## config.mk

```make
export PLATFORM = ihp-sg13g2
export DESIGN_NAME = eq_cmp_ctrl
export DESIGN_NICKNAME = d
export VERILOG_FILES = /design/src/rtl/eq_cmp_pkg.sv /design/src/rtl/eq_cmp_ctrl_btn_pulse.sv /design/src/rtl/eq_cmp_ctrl.sv
export SDC_FILE = /design/constraint.sdc
export NUM_CORES = 1
export LEC_CHECK = 0
export ABC_AREA = 1
export BUFFER_PORTS_ARGS = -buffer_cell sg13g2_buf_2
export CELL_PAD_IN_SITES_DETAIL_PLACEMENT = 1
export CELL_PAD_IN_SITES_GLOBAL_PLACEMENT = 2
export CORE_MARGIN = 25
export CORE_UTILIZATION = 35
export CTS_BUF_LIST = sg13g2_buf_8 sg13g2_buf_16
export CTS_CLUSTER_DIAMETER = 150
export DETAILED_ROUTE_END_ITERATION = 10
export GPL_TIMING_DRIVEN = 0
export PLACE_DENSITY_LB_ADDON = 0.1
export SLEW_MARGIN = 20
export SYNTH_ARGS = -nofsm -noshare
export SYNTH_HDL_FRONTEND = slang
export SYNTH_SLANG_ARGS = --single-unit
```

## constraint.sdc

```tcl
create_clock -name clk -period 1.5 [get_ports clk]
set_input_delay 0.075 -clock clk [delete_from_list [all_inputs] [get_ports clk]]
set_output_delay 0.075 -clock clk [all_outputs]
set_load 0.005 [all_outputs]
```

## src/rtl/eq_cmp_pkg.sv

```systemverilog
// Shared types and constants for the equality-compare sequencer.
// The EQ_DEBOUNCE_EN macro (button debounce filter) is consumed by btn_pulse.
package eq_cmp_pkg;

  typedef enum logic [1:0] {
    IDLE     = 2'd0,
    A_LOADED = 2'd1,
    COMPARE  = 2'd2,
    SHOW     = 2'd3
  } state_t;

  // Bit positions of the two board buttons on the btn bus
  localparam int BTN_LOAD  = 0;
  localparam int BTN_CLEAR = 1;

endpackage

```

## src/rtl/eq_cmp_ctrl_btn_pulse.sv

```systemverilog
// btn_pulse: one board button -> one-cycle strobe per press.
// Two-flop synchronizer, optional stability filter (EQ_DEBOUNCE_EN),
// then rising-edge detect. A held button produces exactly one pulse.
module btn_pulse #(
  parameter int DB_CYCLES = 16
) (
  input  logic clk,
  input  logic reset_n,
  input  logic btn,
  output logic pulse
);

`ifdef EQ_DEBOUNCE_EN
  localparam bit DB_EN = 1'b1;
`else
  localparam bit DB_EN = 1'b0;
`endif

  logic sync1_reg;
  logic sync2_reg;
  logic level;
  logic level_d_reg;

  // Bring the asynchronous button level into the clk domain
  always_ff @(posedge clk or negedge reset_n) begin
    if (!reset_n) begin
      sync1_reg <= 1'b0;
      sync2_reg <= 1'b0;
    end else begin
      sync1_reg <= btn;
      sync2_reg <= sync1_reg;
    end
  end

  generate
    if (DB_EN) begin : g_db
      localparam int DB_W = $clog2(DB_CYCLES + 1);
      logic [DB_W-1:0] db_cnt_reg;
      logic            filt_reg;

      // Accept a new level only after it has been seen DB_CYCLES cycles in a row
      always_ff @(posedge clk or negedge reset_n) begin
        if (!reset_n) begin
          db_cnt_reg <= '0;
          filt_reg   <= 1'b0;
        end else if (sync2_reg == filt_reg) begin
          db_cnt_reg <= '0;
        end else if (db_cnt_reg == DB_W'(DB_CYCLES - 1)) begin
          db_cnt_reg <= '0;
          filt_reg   <= sync2_reg;
        end else begin
          db_cnt_reg <= db_cnt_reg + 1'b1;
        end
      end

      assign level = filt_reg;
    end else begin : g_nodb
      assign level = sync2_reg;
    end
  endgenerate

  // Remember the previous clean level for edge detection
  always_ff @(posedge clk or negedge reset_n) begin
    if (!reset_n) level_d_reg <= 1'b0;
    else          level_d_reg <= level;
  end

  assign pulse = level & ~level_d_reg;

endmodule

```

## src/rtl/eq_cmp_ctrl.sv

```systemverilog
// eq_cmp_ctrl: sequencer for the 4-bit equality comparator.
// Steps operand A then B from the switches into the comparator, samples its
// equal flag, holds the result and keeps saturating compare/match counters.
// Build option: EQ_DEBOUNCE_EN adds a DB_CYCLES button filter in btn_pulse.
module eq_cmp_ctrl
  import eq_cmp_pkg::*;
#(
  parameter int WIDTH     = 4,
  parameter int CNT_W     = 8,
  parameter int DB_CYCLES = 16
) (
  input  logic             clk,
  input  logic             reset_n,
  input  logic [WIDTH-1:0] sw,
  input  logic [1:0]       btn,
  input  logic             eq_in,
  output logic [WIDTH-1:0] op_data,
  output logic             load_a,
  output logic             load_b,
  output logic             result_valid,
  output logic             match,
  output logic [CNT_W-1:0] compare_cnt,
  output logic [CNT_W-1:0] match_cnt
);

  localparam logic [CNT_W-1:0] CNT_MAX = '1;

  logic [1:0] pulse_vec;
  logic       ld_p;
  logic       clr_p;

  genvar gi;
  generate
    for (gi = 0; gi < 2; gi++) begin : g_btn
      btn_pulse #(.DB_CYCLES(DB_CYCLES)) u_btn_pulse (
        .clk     (clk),
        .reset_n (reset_n),
        .btn     (btn[gi]),
        .pulse   (pulse_vec[gi])
      );
    end
  endgenerate

  assign ld_p  = pulse_vec[BTN_LOAD];
  assign clr_p = pulse_vec[BTN_CLEAR];

  state_t           state_reg, state_next;
  logic [WIDTH-1:0] op_data_reg, op_data_next;
  logic             load_a_reg, load_a_next;
  logic             load_b_reg, load_b_next;
  logic             result_valid_reg, result_valid_next;
  logic             match_reg, match_next;
  logic [CNT_W-1:0] compare_cnt_reg, compare_cnt_next;
  logic [CNT_W-1:0] match_cnt_reg, match_cnt_next;

  // State and every output are registered together
  always_ff @(posedge clk or negedge reset_n) begin
    if (!reset_n) begin
      state_reg        <= IDLE;
      op_data_reg      <= '0;
      load_a_reg       <= 1'b0;
      load_b_reg       <= 1'b0;
      result_valid_reg <= 1'b0;
      match_reg        <= 1'b0;
      compare_cnt_reg  <= '0;
      match_cnt_reg    <= '0;
    end else begin
      state_reg        <= state_next;
      op_data_reg      <= op_data_next;
      load_a_reg       <= load_a_next;
      load_b_reg       <= load_b_next;
      result_valid_reg <= result_valid_next;
      match_reg        <= match_next;
      compare_cnt_reg  <= compare_cnt_next;
      match_cnt_reg    <= match_cnt_next;
    end
  end

  // Next state and next outputs; CLEAR takes priority over LOAD
  always_comb begin
    state_next        = state_reg;
    op_data_next      = '0;
    load_a_next       = 1'b0;
    load_b_next       = 1'b0;
    result_valid_next = result_valid_reg;
    match_next        = match_reg;
    compare_cnt_next  = compare_cnt_reg;
    match_cnt_next    = match_cnt_reg;

    if (clr_p) begin
      if (state_reg == IDLE) begin
        compare_cnt_next = '0;
        match_cnt_next   = '0;
      end else begin
        // Abort: any in-flight compare is dropped, counters are kept
        state_next        = IDLE;
        result_valid_next = 1'b0;
        match_next        = 1'b0;
      end
    end else begin
      case (state_reg)
        IDLE: begin
          if (ld_p) begin
            load_a_next  = 1'b1;
            op_data_next = sw;
            state_next   = A_LOADED;
          end
        end
        A_LOADED: begin
          // The comparator captures B at the edge ending the load_b cycle,
          // so eq_in is only meaningful one cycle later in COMPARE.
          if (load_b_reg) begin
            state_next = COMPARE;
          end else if (ld_p) begin
            load_b_next  = 1'b1;
            op_data_next = sw;
          end
        end
        COMPARE: begin
          match_next        = eq_in;
          result_valid_next = 1'b1;
          if (compare_cnt_reg != CNT_MAX) compare_cnt_next = compare_cnt_reg + 1'b1;
          if (eq_in && (match_cnt_reg != CNT_MAX)) match_cnt_next = match_cnt_reg + 1'b1;
          state_next = SHOW;
        end
        SHOW: begin
          if (ld_p) begin
            result_valid_next = 1'b0;
            load_a_next       = 1'b1;
            op_data_next      = sw;
            state_next        = A_LOADED;
          end
        end
        default: state_next = IDLE;
      endcase
    end
  end

  assign op_data      = op_data_reg;
  assign load_a       = load_a_reg;
  assign load_b       = load_b_reg;
  assign result_valid = result_valid_reg;
  assign match        = match_reg;
  assign compare_cnt  = compare_cnt_reg;
  assign match_cnt    = match_cnt_reg;

endmodule

```

==> run metrics, run 1 <==
DR WL Metal4=about 45 um; core box area=a little under 8000 um^2; ANT cells=0; top-area cell type share of the netlist area=0.559; sequential share of the synthesized area=0.559; Leak Pwr=260 nW; drc violations=0; Syn Nets=196; crit path capture type=register; Synth area leader=dfrbpq_1; Initial Utilization=0.364; VDD IR max=between 5 and 6 mV; area grow syn2layout=22.2%; DR pass1 iterations=4; Least-Margin Pin Slew=0.240 ns; Final ANT Viol Nets=0; first-pass GRT wire length=roughly 9.5 mm; Longest Clk Path Bufs=2; wire length on Metal3=2.57 mm; CTS tree=done; CTS sink count=32; fmax=752 MHz; max-fanout violation count=0; cell count after synthesis=187; Worst path max stage delay=approximately 0.23 ns; Util after Layout=0.444; status=finished, final reports clean; dpl ws=roughly 0.13 ns; final net count=253; CP Launch Type=register; CTS buffer count=9; hpwl dp=4.75 mm; H-Tree Depth=3; vias in the first global route=approximately 1400; Post-Route WL=6.15 mm; most frequent cell after synthesis=nand2_1; Worst-Skew Late Latency=0.17 ns; worst setup margin=0.170 ns; Tmin final=1.33 ns; initial antenna violation count=0; post-synthesis cell area=2810 um^2; Worst Hold Slack=0.0576 ns; Overflow after GRT=0; Die Y=roughly 140 um; Port Buffers=32; Avg WL per Cell=between 20 and 30 um; Worst Path Max Fanout=8; Syn Area/Cell=between 15 and 20 um^2; Critical Path RT=about 1.6 ns; sum of negative setup slack=0 ns; Setup CP Type=reg -> reg; Ports=33; slowest CP cell=dfrbpq_1; FF+latch count, synth=32; CP Data Arrival Time=around 1.4 ns; Final Hold Viols=0; Pins Over Slew Limit=0; CP cell instances=nand3_1, nor2b_2, nand4_1, buf_2, nand2_1, nand3_1, buf_4, nand2_2, nand2_1, nand2_1; Die W=140 um; Total GRT Usage=0.0450; DR iter-0 viols=66; Metal2 Routed Length=approximately 3.5 mm; Setup Viol. Count Final=0; FILL cells=568; Most used DFF post-synth=dfrbpq_1; Row Count=23; via count=roughly 1400; top cells by count, synth=nand2_1, dfrbpq_1, inv_1, nor2_1; Tcrit/Tclk final=0.887; post-CTS sizing=0; Worst slew margin=0.904; Crit path top cell by count=nand2_1; share of layout cells above drive strength 1=0.211; YS warnings=1; Synth area leaders=dfrbpq_1, nand2_1, nor2_1, nand3_1, nor3_1; Clock Tree Root=buf_8; Final Wtd Congestion=between 0.5 and 0.6; Hold Crit Class=in -> reg; DIE AREA=19500 um^2; RSZ-0062 raised after global routing=no; CTS clk-pin slew, worst paths=about 0.02 ns; Final Skew=0.00244 ns; Netlist cell types=20; Via density=5.59; PwrDens=739 nW/um^2; Max-Cap Viols=0; Tap Count=0; pin count of the biggest net entering global routing=9
-- layout by cell type (no fill, tap or decap), types with 2 or more instances in the layout --
master / instances
nand2_1: 39
nand2_2: 5
o21ai_1: 7
nor2_1: 25
nor3_1: 17
nand3_1: 17
buf_1: 14
dfrbpq_1: 32
inv_1: 25
nand4_1: 2
nor2b_1: 5
a21oi_1: 2
buf_2: 33
dlygate4sd3_1: 2
buf_8: 9
-- layout make-up --
type | instances | area [um^2] | share of cell area
clock buffers | 9 | 212 | 0.0619
inverters | 25 | 136 | 0.0397
multi-input cells | 126 | 1070 | 0.311
repair buffers | 46 | 412 | 0.120
plain buffers | 4 | 36.3 | 0.0106
flip-flops and latches | 32 | 1570 | 0.457
-- metrics by stage --
step | cell area [um^2] | power [mW] | instances
floorplan | 2810 | 1.67 | 187
global placement | 3100 | 1.85 | 219
detailed placement | 3160 | 1.88 | 227
CTS | 3400 | 2.57 | 238
global route | 3430 | 2.68 | 242
finish | 3430 | 2.54 | 242
-- kinds of logic after synthesis --
logic type	count (synthesis)	synth area share
buf+inv	29	0.0614
mux	1	0.00646
simple gates	116	0.345
flops	32	0.559
compound gates	9	0.0291
-- layer usage --
layer   track usage  vias to the layer above  share of wire
Metal2        0.117                      611           0.58
Metal1            -                      732              -
Metal5            0                        -              0
Metal3       0.0687                       10           0.42
Metal4            0                        0         0.0073
-- path summary, 6_finish.rpt --
kind	slack, ns	cells past startpoint	endpoint	start
min reg2reg	0.19	0	g_btn[0].u_btn_pulse.level	g_btn[0].u_btn_pulse.sync1_reg
max reg2reg	0.17	10	compare_cnt[1]	compare_cnt[0]
max in group asynchronous	0.73	4	op_data[1]	reset_n
max	0.17	10	compare_cnt[1]	compare_cnt[0]
min	0.06	3	op_data[3]	sw[3]
min in group asynchronous	0.20	2	compare_cnt[7]	reset_n
-- worst max-delay path, delay by kind of cell, from the launching register on --
kind,cells,cell delay (ns)
flip-flops,1,0.23
buffers and inverters,2,0.22
AND/OR/NAND/NOR,8,0.77
-- power by group --
part | internal [mW] | total, mW | switching [mW]
Combinational | 0.177 | 0.452 | 0.275
Clock | 0.439 | 0.678 | 0.239
Sequential | 1.34 | 1.41 | 0.0670
Total | 1.95 | 2.54 | 0.581
-- repair_timing --
item,in CTS,in global routing
setup buffers,0,4
endpoints found under the setup margin,0,12
hold endpoints to repair,2,0
hold buffers,2,0
Power figures use the tool's default switching activity.
==> run 2: changes to the inputs <==
Settings changed: ABC_AREA 1 to unset, CORE_UTILIZATION 35 to 36.
==> run metrics, run 2 <==
status=finished, final reports clean; Via density=between 6 and 7; Worst Hold End=op_data[2]; CTS clk-pin slew, worst paths=roughly 0.030 ns; hold path startpoint=sw[2]; hpwl dp=4.06 mm; Reg-to-Reg Start=state_reg[1]; cell count after synthesis=147; vias in the first global route=1313; post-CTS setup buffers=0; Tmin final=1.28 ns; Leak Pwr=~240 nW; Tcrit/Tclk final=0.855; Final Hold Viols=0; Longest Clk Path Bufs=2; initial antenna violation count=0; main combinational cell family by area after synthesis=simple AND/OR/NAND/NOR gates; area share of and/or/nand/nor cells after synthesis=0.226; CTS buffer count=9; top-area cell type share of the netlist area=0.593; CP delay by family, top=simple AND/OR/NAND/NOR gates; Synth area leader=dfrbpq_1; VDD IR max=6.11 mV; PwrDens=just under 700 nW/um^2; Tap Count=0; Ports=33; mux cell area share after synthesis=0.0206; Port Buffers=32; most frequent cell after synthesis=dfrbpq_1; FF+latch count, synth=32; core box area=around 7000 um^2; post-synthesis compound-gate area fraction=0.125; Avg WL per Cell=27.2 um; Total GRT Usage=0.0435; hold buffer count at CTS=2; top cells by count, synth=dfrbpq_1, a21oi_1, o21ai_1, nor2_1, nand3_1; Critical Path RT=1.55 ns; RSZ-0062 raised after global routing=no; Final Wtd Congestion=0.525; Worst Path Buf+Inv=2; Least-Margin Pin Slew=0.383 ns; dpl cells=187; post-synthesis cell area=~2600 um^2; worst-case reg-to-reg path depth=7; Die W=around 140 um; Final Non-Filler Cells=around 200; YS warnings=1; most frequent cells in the layout=buf_2, dfrbpq_1, a21oi_1; setup slack, reg-to-reg=0.22 ns; Netlist cell types=28; sequential share of the synthesized area=0.593; area grow syn2layout=22.4%; Row Count=22; Worst path max stage delay=0.22 ns; Pins Over Slew Limit=0; Synth area leaders=dfrbpq_1, a21oi_1, o21ai_1, nor2_1, nand3_1; Final ANT Viol Nets=0; Final Skew=between 0.0015 and 0.002 ns; post-CTS sizing=0; Worst-Skew Late Latency=0.17 ns; via count=1197; Crit path top cell by count=o21ai_1; Syn Area/Cell=between 15 and 20 um^2; DR pass1 iterations=4; sum of negative setup slack=0 ns; Overflow after GRT=0; Post-Route WL=around 5.4 mm; Hold Crit Class=in -> reg; Setup Viol. Count Final=0; DIE AREA=18400 um^2; pin count of the biggest net entering global routing=9; drc violations=0; Worst path depth=7; Worst Hold Slack=0.0560 ns; Die Y=around 140 um; H-Tree Depth=3; CP Launch Type=register; CTS sink count=32; final net count=209; crit path capture type=register; slowest CP cell=nor2b_2; CTS tree=done; DR iter-0 viols=51; Setup CP Type=reg -> reg; Initial Utilization=0.374; XOR/XNOR Fraction of Synth Area=0; Most used DFF post-synth=dfrbpq_1; Worst Path Max Fanout=8; Syn Nets=around 160; ANT cells=0; CP cell instances=buf_8, buf_1, nor2b_2, and3_2, a21oi_2, o21ai_1, o21ai_1; Max-Cap Viols=0; Worst slew margin=0.847; Clock Tree Root=buf_8; hold path depth=2; max-fanout violation count=0; FF-to-FF End=match_cnt[7]; share of layout cells above drive strength 1=0.258; fmax=slightly below 800 MHz; most common cell after layout, fill and taps aside=buf_2; CP Data Arrival Time=1.33 ns; first-pass GRT wire length=between 8 and 9 mm
## run 2: cell count changes in the layout (fill, tap and decap cells not counted), moves of 5 or more
cell     previous run  this run
buf_1              14         8
nor3_1             17         6
inv_1              25         8
and2_1              1         6
nand3_1            17        11
nand2_1            39         8
o21ai_1             7        15
a21oi_1             2        16
nand2_2             5         0
nor2_1             25        14
## run 2: stage by stage
step                setup slack [ns]  cell area [um^2]  power, mW   util
floorplan                      0.527              2650       1.43      -
global placement               0.370              2940       1.53  0.416
detailed placement             0.230              2990       1.55  0.424
CTS                            0.218              3240       2.23  0.458
global route                   0.103              3240       2.30  0.458
finish                         0.217              3240       2.20  0.458
## run 2: worst register-to-register path, stage by stage (launching register included)
cell and delay [ns]:
dfrbpq_1 0.19, buf_8 0.08, buf_1 0.16, nor2b_2 0.22, and3_2 0.21, a21oi_2 0.12
o21ai_1 0.12, o21ai_1 0.06
## run 2: layout make-up
type                    instances  area [um^2]
plain buffers                   4         50.8
clock buffers                   9          212
fillers                       488         3830
inverters                       8         43.5
multi-input cells             103          983
flip-flops and latches         32         1570
repair buffers                 42          381
## run 2: metal layers
metal	track usage	vias to the layer above	routed length, um
Metal5	0	-	0
Metal4	0	0	8
Metal3	0.0708	2	2580
Metal2	0.107	551	2790
Metal1	-	644	-
## run 2: kinds of logic (layout without fill, tap and decap cells)
logic type / after synthesis / in the layout
buffers and inverters: 12 / 63
flip-flops: 32 / 32
multiplexers: 3 / 3
AND/OR/NAND/NOR: 65 / 65
AO/OA/AOI/OAI: 35 / 35
## run 2: worst max path at each step
stage,from,to
after floorplan,match_cnt[0],match_cnt[6]
after global placement,match_cnt[0],match_cnt[6]
after detailed placement,state_reg[1],match_cnt[5]
after CTS,state_reg[1],match_cnt[5]
after global routing,state_reg[1],compare_cnt[4]
final,state_reg[1],match_cnt[7]
## run 2: where the power goes
group	switching, mW	internal [mW]
Clock	0.232	0.438
Combinational	0.123	0.106
Sequential	0.0399	1.26
==> run 3: changes to the inputs <==
Clock period 1.5 ns to 1.31 ns, I/O delays scaled along.
==> run metrics, run 3 (same netlist as run 2, synthesis figures left out) <==
CTS tree=done; Final Skew=0.00181 ns; Setup CP Type=reg -> reg; Longest Clk Path Bufs=2; CTS buffer count=9; Pint=between 2 and 2.5 mW; CP cell instances=nand2b_1, buf_2, buf_1, nand2_1, nor2_2, nand3_1, mux2_1; VDD IR max=about 7.0 mV; Hold Crit Class=in -> reg; Worst path max stage delay=0.18 ns; Overflow after GRT=0; Tmin final=1.20 ns; area grow syn2layout=23.0%; Final ANT Viol Nets=0; Die Y=136 um; first-pass GRT wire length=between 8 and 9 mm; max-fanout violation count=0; Worst slew margin=0.847; sum of negative setup slack=0 ns; CP Launch Type=register; DR iter-0 viols=57; share of layout cells above drive strength 1=0.260; DR pass1 iterations=4; Total GRT Usage=0.0435; Port Buffers=32; Ports=33; CTS sink count=32; ANT cells=0; vias in the first global route=1313; most frequent cells in the layout=buf_2, dfrbpq_1, a21oi_1; CP Data Arrival Time=1.25 ns; dpl cells=187; core box area=a little over 7000 um^2; hpwl dp=4.06 mm; Worst Path Buf+Inv=2; Worst-Skew Late Latency=0.17 ns; Comb power frac=0.105; Final Wtd Congestion=0.525; cell area after layout=3260 um^2; part of the power in the clock network=0.304; switch share=0.179; H-Tree Depth=3; Post-Route WL=between 5 and 6 mm; Via density=6.04; RSZ-0062 raised after global routing=no; Psw=roughly 0.45 mW; Max-Cap Viols=0; Final Hold Viols=0; Avg WL per Cell=26.9 um; fmax=836 MHz; Tap Count=0; Flop pwr share=0.591; Final Non-Filler Cells=200; Setup Viol. Count Final=0; Worst Path Max Fanout=8; Clock Tree Root=buf_8; drc violations=0; via count=1207; most common cell after layout, fill and taps aside=buf_2; initial antenna violation count=0; Die W=136 um; CP delay by family, top=simple AND/OR/NAND/NOR gates; status=finished, final reports clean; Util after Layout=0.461; cell area after placement=2990 um^2; Row Count=22; Initial Utilization=0.374; Critical Path RT=roughly 1.4 ns; PwrDens=776 nW/um^2; Least-Margin Pin Slew=around 0.38 ns; final net count=211; Leak Pwr=approximately 240 nW; slowest CP cell=dfrbpq_1; DIE AREA=18400 um^2; crit path capture type=register; Pins Over Slew Limit=0; CTS clk-pin slew, worst paths=roughly 0.02 ns; pin count of the biggest net entering global routing=9; Tcrit/Tclk final=0.913
[run 3: power groups by stage]
stage	sequential [mW]	combinational (mW)	clock (mW)
after global routing	1.50	0.302	0.829
final	1.49	0.266	0.768
after global placement	1.50	0.255	0
after CTS	1.49	0.271	0.785
after floorplan	1.50	0.139	0
after detailed placement	1.50	0.266	0
[run 3: metrics by stage]
stage | worst slack (ns) | power [mW] | hold slack [ns]
2_1_floorplan | 0.337 | 1.64 | 0.0977
3_3_place_gp | 0.180 | 1.75 | 0.158
3_5_place_dp | 0.0398 | 1.77 | 0.158
4_1_cts | 0.0279 | 2.55 | 0.0374
5_1_grt | 0.00667 | 2.63 | 0.0328
6_report | 0.114 | 2.52 | 0.0465
[run 3: worst paths after layout]
check	startpoint	end	depth (start not counted)	slack [ns]
min reg2reg	g_btn[0].u_btn_pulse.sync1_reg	g_btn[0].u_btn_pulse.level	0	0.19
max reg2reg	g_btn[1].u_btn_pulse.level_d_reg	compare_cnt[2]	7	0.11
min	sw[2]	op_data[2]	2	0.05
max	g_btn[1].u_btn_pulse.level_d_reg	compare_cnt[2]	7	0.11
min in group asynchronous	reset_n	op_data[1]	2	0.22
max in group asynchronous	reset_n	g_btn[1].u_btn_pulse.level	4	0.53
[run 3: area by class of cell]
type                       count  area, um^2
buffer                         4        50.8
clock buffer                   9         212
fill                         489        3810
inverter                       8        43.5
multi-input combinational    103         983
sequential                    32        1570
timing repair buffer          44         397
[run 3: layer usage]
| metal | part of all wire | wire length [um] | track usage |
|---|---|---|---|
| Metal5 | 0 | 0 | 0 |
| Metal4 | 0.0015 | 8 | 0 |
| Metal3 | 0.48 | 2590 | 0.0708 |
| Metal2 | 0.52 | 2790 | 0.107 |
[run 3: what timing repair did]
action | 4_1_cts | 5_1_grt
resized for setup | 0 | 1
endpoints found under the setup margin | 0 | 11
endpoints found under the hold margin | 2 | 0
setup buffers | 0 | 2
hold buffers | 2 | 0
[run 3: worst register-to-register path: stages (launching register included)]
cell and delay (ns):
dfrbpq_1 0.18, nand2b_1 0.10, buf_2 0.10, buf_1 0.17
nand2_1 0.14, nor2_2 0.12, nand3_1 0.12, mux2_1 0.15
